File: src/rtl/serial_adder_ctrl.sv
// Bit-serial WIDTH-bit adder: one full-adder cell is reused LSB first over WIDTH
// cycles, with a start/busy/done handshake and a result register that only updates on completion.

module fa_cell (
    input  logic a_i,
    input  logic b_i,
    input  logic c_i,
    output logic s_o,
    output logic c_o
);
    assign s_o = a_i ^ b_i ^ c_i;
    assign c_o = (a_i & b_i) | (a_i & c_i) | (b_i & c_i);
endmodule

module serial_adder_ctrl #(
    parameter int WIDTH = 8
) (
    input  logic             clk,
    input  logic             rst,
    input  logic             start,
    input  logic [WIDTH-1:0] a,
    input  logic [WIDTH-1:0] b,
    input  logic             cin,
    output logic             busy,
    output logic             done,
    output logic [WIDTH-1:0] sum,
    output logic             cout
);
    localparam int CW = (WIDTH > 1) ? $clog2(WIDTH) : 1;

    typedef enum logic [1:0] {
        ST_IDLE = 2'd0,
        ST_RUN  = 2'd1,
        ST_DONE = 2'd2
    } state_t;

    state_t           state_q, state_d;
    logic [WIDTH-1:0] sh_a_q, sh_a_d;
    logic [WIDTH-1:0] sh_b_q, sh_b_d;
    logic [WIDTH-1:0] acc_q, acc_d;
    logic [WIDTH-1:0] sum_q, sum_d;
    logic [CW-1:0]    cnt_q, cnt_d;
    logic             carry_q, carry_d;
    logic             cout_q, cout_d;
    logic             busy_q, busy_d;
    logic             done_q, done_d;

    logic             fa_sum_s;
    logic             fa_carry_s;
    logic             last_bit_s;
    logic [WIDTH-1:0] acc_shift_s;

    fa_cell u_fa (
        .a_i (sh_a_q[0]),
        .b_i (sh_b_q[0]),
        .c_i (carry_q),
        .s_o (fa_sum_s),
        .c_o (fa_carry_s)
    );

    // New sum bit enters at the MSB so that after WIDTH shifts bit 0 sits at the LSB.
    assign acc_shift_s = (acc_q >> 1) | (WIDTH'(fa_sum_s) << (WIDTH - 1));
    assign last_bit_s  = (cnt_q == CW'(WIDTH - 1));

    // Next-state and datapath update for the sequencer.
    always_comb begin
        state_d = state_q;
        sh_a_d  = sh_a_q;
        sh_b_d  = sh_b_q;
        acc_d   = acc_q;
        sum_d   = sum_q;
        cnt_d   = cnt_q;
        carry_d = carry_q;
        cout_d  = cout_q;
        case (state_q)
            ST_IDLE: begin
                if (start) begin
                    sh_a_d  = a;
                    sh_b_d  = b;
                    carry_d = cin;
                    cnt_d   = {CW{1'b0}};
                    acc_d   = {WIDTH{1'b0}};
                    state_d = ST_RUN;
                end else begin
                    state_d = ST_IDLE;
                end
            end
            ST_RUN: begin
                sh_a_d  = sh_a_q >> 1;
                sh_b_d  = sh_b_q >> 1;
                acc_d   = acc_shift_s;
                carry_d = fa_carry_s;
                cnt_d   = cnt_q + CW'(1);
                if (last_bit_s) begin
                    sum_d   = acc_shift_s;
                    cout_d  = fa_carry_s;
                    cnt_d   = {CW{1'b0}};
                    state_d = ST_DONE;
                end else begin
                    state_d = ST_RUN;
                end
            end
            ST_DONE: begin
                state_d = ST_IDLE;
            end
            default: begin
                state_d = ST_IDLE;
            end
        endcase
        busy_d = (state_d == ST_RUN);
        done_d = (state_d == ST_DONE);
    end

    // State and output registers; reset aborts any operation in flight.
    always_ff @(posedge clk) begin
        if (rst) begin
            state_q <= ST_IDLE;
            sh_a_q  <= {WIDTH{1'b0}};
            sh_b_q  <= {WIDTH{1'b0}};
            acc_q   <= {WIDTH{1'b0}};
            sum_q   <= {WIDTH{1'b0}};
            cnt_q   <= {CW{1'b0}};
            carry_q <= 1'b0;
            cout_q  <= 1'b0;
            busy_q  <= 1'b0;
            done_q  <= 1'b0;
        end else begin
            state_q <= state_d;
            sh_a_q  <= sh_a_d;
            sh_b_q  <= sh_b_d;
            acc_q   <= acc_d;
            sum_q   <= sum_d;
            cnt_q   <= cnt_d;
            carry_q <= carry_d;
            cout_q  <= cout_d;
            busy_q  <= busy_d;
            done_q  <= done_d;
        end
    end

    assign busy = busy_q;
    assign done = done_q;
    assign sum  = sum_q;
    assign cout = cout_q;

endmodule

File: config.mk
export PLATFORM = ihp-sg13g2
export DESIGN_NAME = serial_adder_ctrl
export DESIGN_NICKNAME = d
export VERILOG_FILES = /design/src/rtl/serial_adder_ctrl.sv
export SDC_FILE = /design/constraint.sdc
export NUM_CORES = 1
export LEC_CHECK = 0
export BUFFER_PORTS_ARGS = -buffer_cell sg13g2_buf_4
export CAP_MARGIN = 20
export CORE_UTILIZATION = 49
export DETAILED_ROUTE_END_ITERATION = 10
export PLACE_DENSITY = 0.72
export SKIP_LAST_GASP = 1
export SLEW_MARGIN = 10
export SYNTH_ARGS = -nofsm -noshare
export SYNTH_HDL_FRONTEND = slang
export SYNTH_HIERARCHICAL = 1
export SYNTH_SLANG_ARGS = --single-unit
File: constraint.sdc
create_clock -name clk -period 2.6 [get_ports clk]
set_input_delay 0.65 -clock clk [delete_from_list [all_inputs] [get_ports clk]]
set_output_delay 0.65 -clock clk [all_outputs]
set_load 0.01 [all_outputs]
==> metrics.md, run 1 <==
| Metric | Value |
|---|---|
| Outcome | complete, no violations |
| Number of gates resized after CTS | 0 |
| Commonest non-fill, non-tap cells in the layout | buf_4 (39), dfrbpq_1 (38), tiehi (38) |
| Drt first-iter violations | 80 |
| Setup CP Type | flip-flop to primary output |
| Synth Cell Area | 0.00352 mm2 |
| Clk Latency, worst-skew pair | 0.22 ns |
| Worst slew pin tran | 0.215 ns |
| Crit share post-route | 56.3% |
| Buf/Inv on CP | 2 |
| First-pass GRT wire length | 9200 um |
| Synthesized flop and latch total | 38 |
| Die span in x | 120 um |
| Crit-path cells | buf_1, buf_4 |
| Yosys cell types | 25 |
| Yosys Warn Count | 4 |
| Worst Skew | 0.00584 ns |
| P per Cell Area | 273 mW/mm2 |
| Worst hold slack | 0.304 ns |
| Max-fanout violation count | 0 |
| Area growth syn-to-layout | 22.5% |
| Most common cell after layout, fill and taps aside | buf_4 |
| IO buf count | 30 |
| Initial Util | 50.2% |
| TritonRoute pass-1 iters | 4 |
| Crit path required time | 1.95 ns |
| Largest net degree at the start of global routing | 9 |
| Peak VDD IR | 0.00233 V |
| Syn avg cell area | 17.7 um2 |
| Reg2Reg Setup Slack | 1.29 ns |
| Setup violations, final | 0 |
| Number of hold buffers added after CTS | 0 |
| GR Overflow Total | 0 |
| Final-report hold violation count | 0 |
| Share of power burned in registers | 70.5% |
| Final core occ | 61.4% |
| HP Class | flip-flop to flip-flop |
| Unrepaired setup endpoints after global routing | no |
| H-tree depth | 3 |
| Post-Synthesis Cells | 199 |
| Slowest CP cell | dfrbpq_1 |
| Total GRT Usage | 5.77% |
| DRC | 0 |
| Post-CTS setup buffers | 0 |
| Crit path time final | 1.46 ns |
| Slowest stage delay, CP | 0.28 ns |
| Rows | 22 |
| Total Power | 1.18 mW |
| Crit path arrival time | 0.81 ns |
| Clock slew at reported path FFs | 0.04 ns |
| Fin Setup TNS | 0 ns |
| Die area | 0.0144 mm2 |
| CTS Buf Count | 9 |
| # clock sinks | 38 |
| Core area | 0.00703 mm2 |
| Tapcells | 0 |
| Pleak | 190 nW |
| Max Cap Viol | 0 |
| Layout cell share with drive strength beyond 1 | 15.2% |
| Delay-heaviest family, CP | buffers and inverters |
| Fmax | 683 MHz |
| GPL Wtd Cong | 0.487 |
| # diodes | 0 |
| Worst slew margin | 91.4% |
| Post-DR wirelength/cell | 19.9 um |
| CTS tree | built |
| Final WL | 5610 um |
| Sw Ratio | 15.5% |
| Nets | 302 |
| Vias in the first global route | 1598 |
| Initial antenna violation count | 0 |
| Clock power frac | 21.7% |
| Cell internal pwr | 0.994 mW |
| Io pins | 31 |
| Via density per instance | 5.40 |
| Startpoint types | flip-flop |
| Synth top area share | 52.8% |
| Net Switching | 0.183 mW |
| Clock buffer depth | 2 |
| Seq/Total Area, Yosys | 52.8% |
| Final Max Tran Viols | 0 |
| Comb power frac | 7.9% |
| Post-synth top area cell | dfrbpq_1 |
| Vias | 1522 |
| Crit path max fanout | 6 |
| Die height | 120 um |
| Crit end category | primary output |
| Post-DP HPWL | 4330 um |
| Synth area leaders | dfrbpq_1 (53%), o21ai_1 (7.2%), a221oi_1 (6.2%), nor2b_1 (6.2%), mux2_1 (5.7%) |
| DRT antenna net count | 0 |
| Root Buffer | buf_4 |
-- tightest hold or removal path: stages (launching register included) --
cell      delay [ns]
dfrbpq_1        0.18
inv_1           0.03
a221oi_1        0.06
-- registers in the layout, summed over array words and instances, names as in the netlist --
signal	cells
cnt_q	3
done	1
carry_q	1
acc_q	7
sh_b_q	8
state_q	1
sh_a_q	8
sum	8
cout	1
-- routing by layer --
metal / global-route usage (%) / vias to the layer above / wire [um]
Metal5: 0 / - / 0
Metal4: 0 / 0 / 146
Metal3: 9.36 / 27 / 2510
Metal2: 14.3 / 662 / 2950
Metal1: - / 833 / -
-- Yosys cell counts (all sizes together) --
cell type / instances
or2: 1
a22oi: 1
mux2: 11
nand3: 2
xnor2: 2
nand2b: 17
nor2: 3
nor2b: 25
buf: 15
o21ai: 28
and2: 1
dfrbpq: 38
inv: 17
and4: 1
tiehi: 1
nor3: 1
a21oi: 12
a221oi: 15
nand2: 8
-- logic make-up (layout without fill, tap and decap cells) --
logic type / Yosys count / after routing / synth area share (%)
other: 1 / 38 / 0.206
and+or+nand+nor: 59 / 59 / 15.1
DFF: 38 / 38 / 52.8
AOI/OAI and AO/OA: 56 / 56 / 16.8
buffers and inverters: 32 / 78 / 8.60
muxes: 11 / 11 / 5.66
xor gates and xnor gates: 2 / 2 / 0.824
-- per-stage QoR --
step,setup WS [ns],cells,area (um2)
floorplan,1.46,236,3790
global placement,1.21,271,4170
detailed placement,1.18,271,4170
CTS,1.13,282,4320
global route,1.08,282,4320
finish,1.14,282,4320
-- power groups by stage --
stage / logic (mW) / clock network (mW) / registers (mW)
6_report: 0.0925 / 0.255 / 0.829
5_1_grt: 0.104 / 0.290 / 0.830
4_1_cts: 0.0919 / 0.266 / 0.829
3_5_place_dp: 0.0916 / 0 / 0.839
3_3_place_gp: 0.0908 / 0 / 0.838
2_1_floorplan: 0.0663 / 0 / 0.835
-- worst paths after layout --
path | from | to | cells after the start
max | done | done | 2
min | sh_b_q[4] | sh_b_q[4] | 2
max reg2reg | state_q[0] | sum[0] | 5
min reg2reg | sh_b_q[4] | sh_b_q[4] | 2
-- final cells by class --
| type | instances | area (um2) |
|---|---|---|
| Clock buffer | 9 | 131 |
| Clock inverter | 2 | 10.9 |
| Fill cell | 380 | 2710 |
| Inverter | 17 | 105 |
| Multi-Input combinational cell | 128 | 1350 |
| Sequential cell | 38 | 1860 |
| Tie cell | 38 | 276 |
| Timing Repair Buffer | 50 | 581 |
Power figures use the tool's default switching activity.
==> run 2, diff against run 1 <==
==> constraint.sdc (replaced) <==
create_clock -name clk -period 1.5 [get_ports clk]
set_input_delay 0.375 -clock clk [delete_from_list [all_inputs] [get_ports clk]]
set_output_delay 0.375 -clock clk [all_outputs]
set_load 0.01 [all_outputs]
==> run 2 against run 1 <==
Via count down 3.6%. Worst setup slack worse by 0.84 ns. Routed wire length down 1.0%. Largest cell class unchanged. Largest power group unchanged.
==> metrics.md, run 2 (same netlist as run 1, synthesis figures left out) <==
| Metric | Value |
|---|---|
| Reg2Reg Setup Slack | 0.38 ns (was 1.29 ns) |
| Die height | 120 um (unchanged) |
| Startpoint types | flip-flop (unchanged) |
| CTS tree | built (unchanged) |
| Number of hold buffers added after CTS | 0 (unchanged) |
| Crit path from | done (unchanged) |
| Sw Ratio | 16.1% (was 15.5%) |
| Post-Layout Inst Area | 0.00433 mm2 (was 0.00432 mm2) |
| Placed Area | 0.00419 mm2 (was 0.00417 mm2) |
| DRC | 0 (unchanged) |
| Hold_sp | sh_a_q[4] (was sh_b_q[4]) |
| Number of gates resized after CTS | 0 (unchanged) |
| Worst setup margin | 0.301 ns (was 1.14 ns) |
| Delay-heaviest family, CP | buffers and inverters (unchanged) |
| Clock power frac | 22.2% (was 21.7%) |
| Crit path required time | 1.12 ns (was 1.95 ns) |
| # clock sinks | 38 (unchanged) |
| Total Power | 2.05 mW (was 1.18 mW) |
| IO buf count | 30 (unchanged) |
| Final WL | 5550 um (was 5610 um) |
| Max Cap Viol | 0 (unchanged) |
| Post-DP HPWL | 4290 um (was 4330 um) |
| Unrepaired setup endpoints after global routing | no (unchanged) |
| DR WL Metal3 | 2400 um (was 2510 um) |
| Stages on the worst setup path | 2 (unchanged) |
| Vias | 1467 (was 1522) |
| Crit share post-route | 80.0% |
| Cell internal pwr | 1.72 mW (was 0.994 mW) |
| Fmax | 834 MHz |
| Total GRT Usage | 6.00% (was 5.77%) |
| Reg2Reg Launch Point | state_q[0] (unchanged) |
| DRT antenna net count | 0 (unchanged) |
| Largest net degree at the start of global routing | 9 (unchanged) |
| # diodes | 0 (unchanged) |
| Worst slack at placement | 0.356 ns (was 1.18 ns) |
| Slowest CP cell | dfrbpq_1 (unchanged) |
| H-tree depth | 3 (unchanged) |
| Tapcells | 0 (unchanged) |
| TritonRoute pass-1 iters | 6 (was 4) |
| Post-DR wirelength/cell | 19.5 um (was 19.9 um) |
| Comb power frac | 7.9% (about the same) |
| Via density per instance | 5.17 (was 5.40) |
| Final-report hold violation count | 0 (unchanged) |
| WL Metal4 | 24 um (was 146 um) |
| Vias in the first global route | 1641 (was 1598) |
| Slowest stage delay, CP | 0.26 ns (was 0.28 ns) |
| First-pass GRT wire length | 9500 um (was 9200 um) |
| Io pins | 31 (unchanged) |
| WHS Path Cells | 2 (unchanged) |
| Peak VDD IR | 0.00391 V (was 0.00233 V) |
| Rows | 22 (unchanged) |
| Clock buffer depth | 2 (unchanged) |
| Crit end category | primary output (unchanged) |
| Most common cell after layout, fill and taps aside | buf_4 (unchanged) |
| Pleak | 189 nW (was 190 nW) |
| GPL Wtd Cong | 0.488 (was 0.487) |
| Metal2 WL | 3120 um (was 2950 um) |
| Worst slew pin tran | 0.214 ns (was 0.215 ns) |
| Area growth syn-to-layout | 22.9% (was 22.5%) |
| Crit-path cells | buf_1, buf_4 (unchanged) |
| Setup CP Type | flip-flop to primary output (unchanged) |
| P per Cell Area | 474 mW/mm2 (was 273 mW/mm2) |
| Layout cell share with drive strength beyond 1 | 15.1% (was 15.2%) |
| Buf/Inv on CP | 2 (unchanged) |
| Crit path max fanout | 8 (was 6) |
| Commonest non-fill, non-tap cells in the layout | buf_4 (39), dfrbpq_1 (38), tiehi (38) (unchanged) |
| Layout fillers | 377 (was 380) |
| Core area | 0.00703 mm2 (unchanged) |
| Nets | 304 (was 302) |
| Net Switching | 0.330 mW (was 0.183 mW) |
| GR Overflow Total | 0 (unchanged) |
| R2R depth | 5 (unchanged) |
| CTS Buf Count | 9 (unchanged) |
| Clk Latency, worst-skew pair | 0.23 ns (was 0.22 ns) |
| Die span in x | 120 um (unchanged) |
| Fin Setup TNS | 0 ns (unchanged) |
| Die area | 0.0144 mm2 (unchanged) |
| Worst Skew | 0.00415 ns (was 0.00584 ns) |
| Final Max Tran Viols | 0 (unchanged) |
| Worst slew margin | 91.5% (was 91.4%) |
| Crit path arrival time | 0.82 ns (was 0.81 ns) |
| Initial antenna violation count | 0 (unchanged) |
| Initial Util | 50.2% (unchanged) |
| Outcome | complete, no violations (unchanged) |
| Clock slew at reported path FFs | 0.04 ns (about the same) |
| Max-fanout violation count | 0 (unchanged) |
| Drt first-iter violations | 91 (was 80) |
| Share of power burned in registers | 69.9% (was 70.5%) |
| Setup violations, final | 0 (unchanged) |
| Post-CTS setup buffers | 0 (unchanged) |
| Crit path time final | 1.20 ns |
| HP Class | flip-flop to flip-flop (unchanged) |
| Root Buffer | buf_4 (unchanged) |
==> run 2: cell types whose count changed in the layout (fill, tap and decap cells not counted) <==
| cell | delta |
|---|---|
| buf_1 | +2 |
==> run 2: layer usage <==
layer / track usage, % / up-vias / part of all wire (%)
Metal4: 0 / 0 / 0.43
Metal5: 0 / - / 0
Metal1: - / 839 / -
Metal2: 15.4 / 616 / 56
Metal3: 9.31 / 12 / 43
==> run 2: final timing paths <==
path               endpoint
setup reg to reg   acc_q[3]
hold / removal    sh_a_q[4]
setup / recovery       done
hold reg to reg   sh_a_q[4]
==> run 2: layout make-up <==
| class | count | area, um2 | share of cell area [%] |
|---|---|---|---|
| Sequential cell | 38 | 1860 | 43.0 |
| Multi-Input combinational cell | 128 | 1350 | 31.2 |
| Clock inverter | 2 | 10.9 | 0.251 |
| Inverter | 17 | 105 | 2.43 |
| Timing Repair Buffer | 52 | 595 | 13.7 |
| Tie cell | 38 | 276 | 6.37 |
| Clock buffer | 9 | 131 | 3.02 |
==> run 2: power by group through the flow <==
| stage | Sequential, mW | Clock [mW] | Combinational (mW) |
|---|---|---|---|
| global placement | 1.45 | 0 | 0.160 |
| finish | 1.44 | 0.456 | 0.162 |
| CTS | 1.44 | 0.468 | 0.162 |
| detailed placement | 1.45 | 0 | 0.161 |
| floorplan | 1.45 | 0 | 0.115 |
| global route | 1.44 | 0.507 | 0.184 |
==> run 2: worst min-delay path, stage by stage (launching register included) <==
cell and delay (ns):
dfrbpq_1 0.18, inv_1 0.03, a221oi_1 0.06
==> run 2: per-stage QoR <==
step	std cells	util (%)	hold slack (ns)
after floorplan	236	-	0.275
after global placement	273	59.6	0.288
after detailed placement	273	59.6	0.295
after CTS	284	61.6	0.307
after global routing	284	61.6	0.313
final	284	61.6	0.305
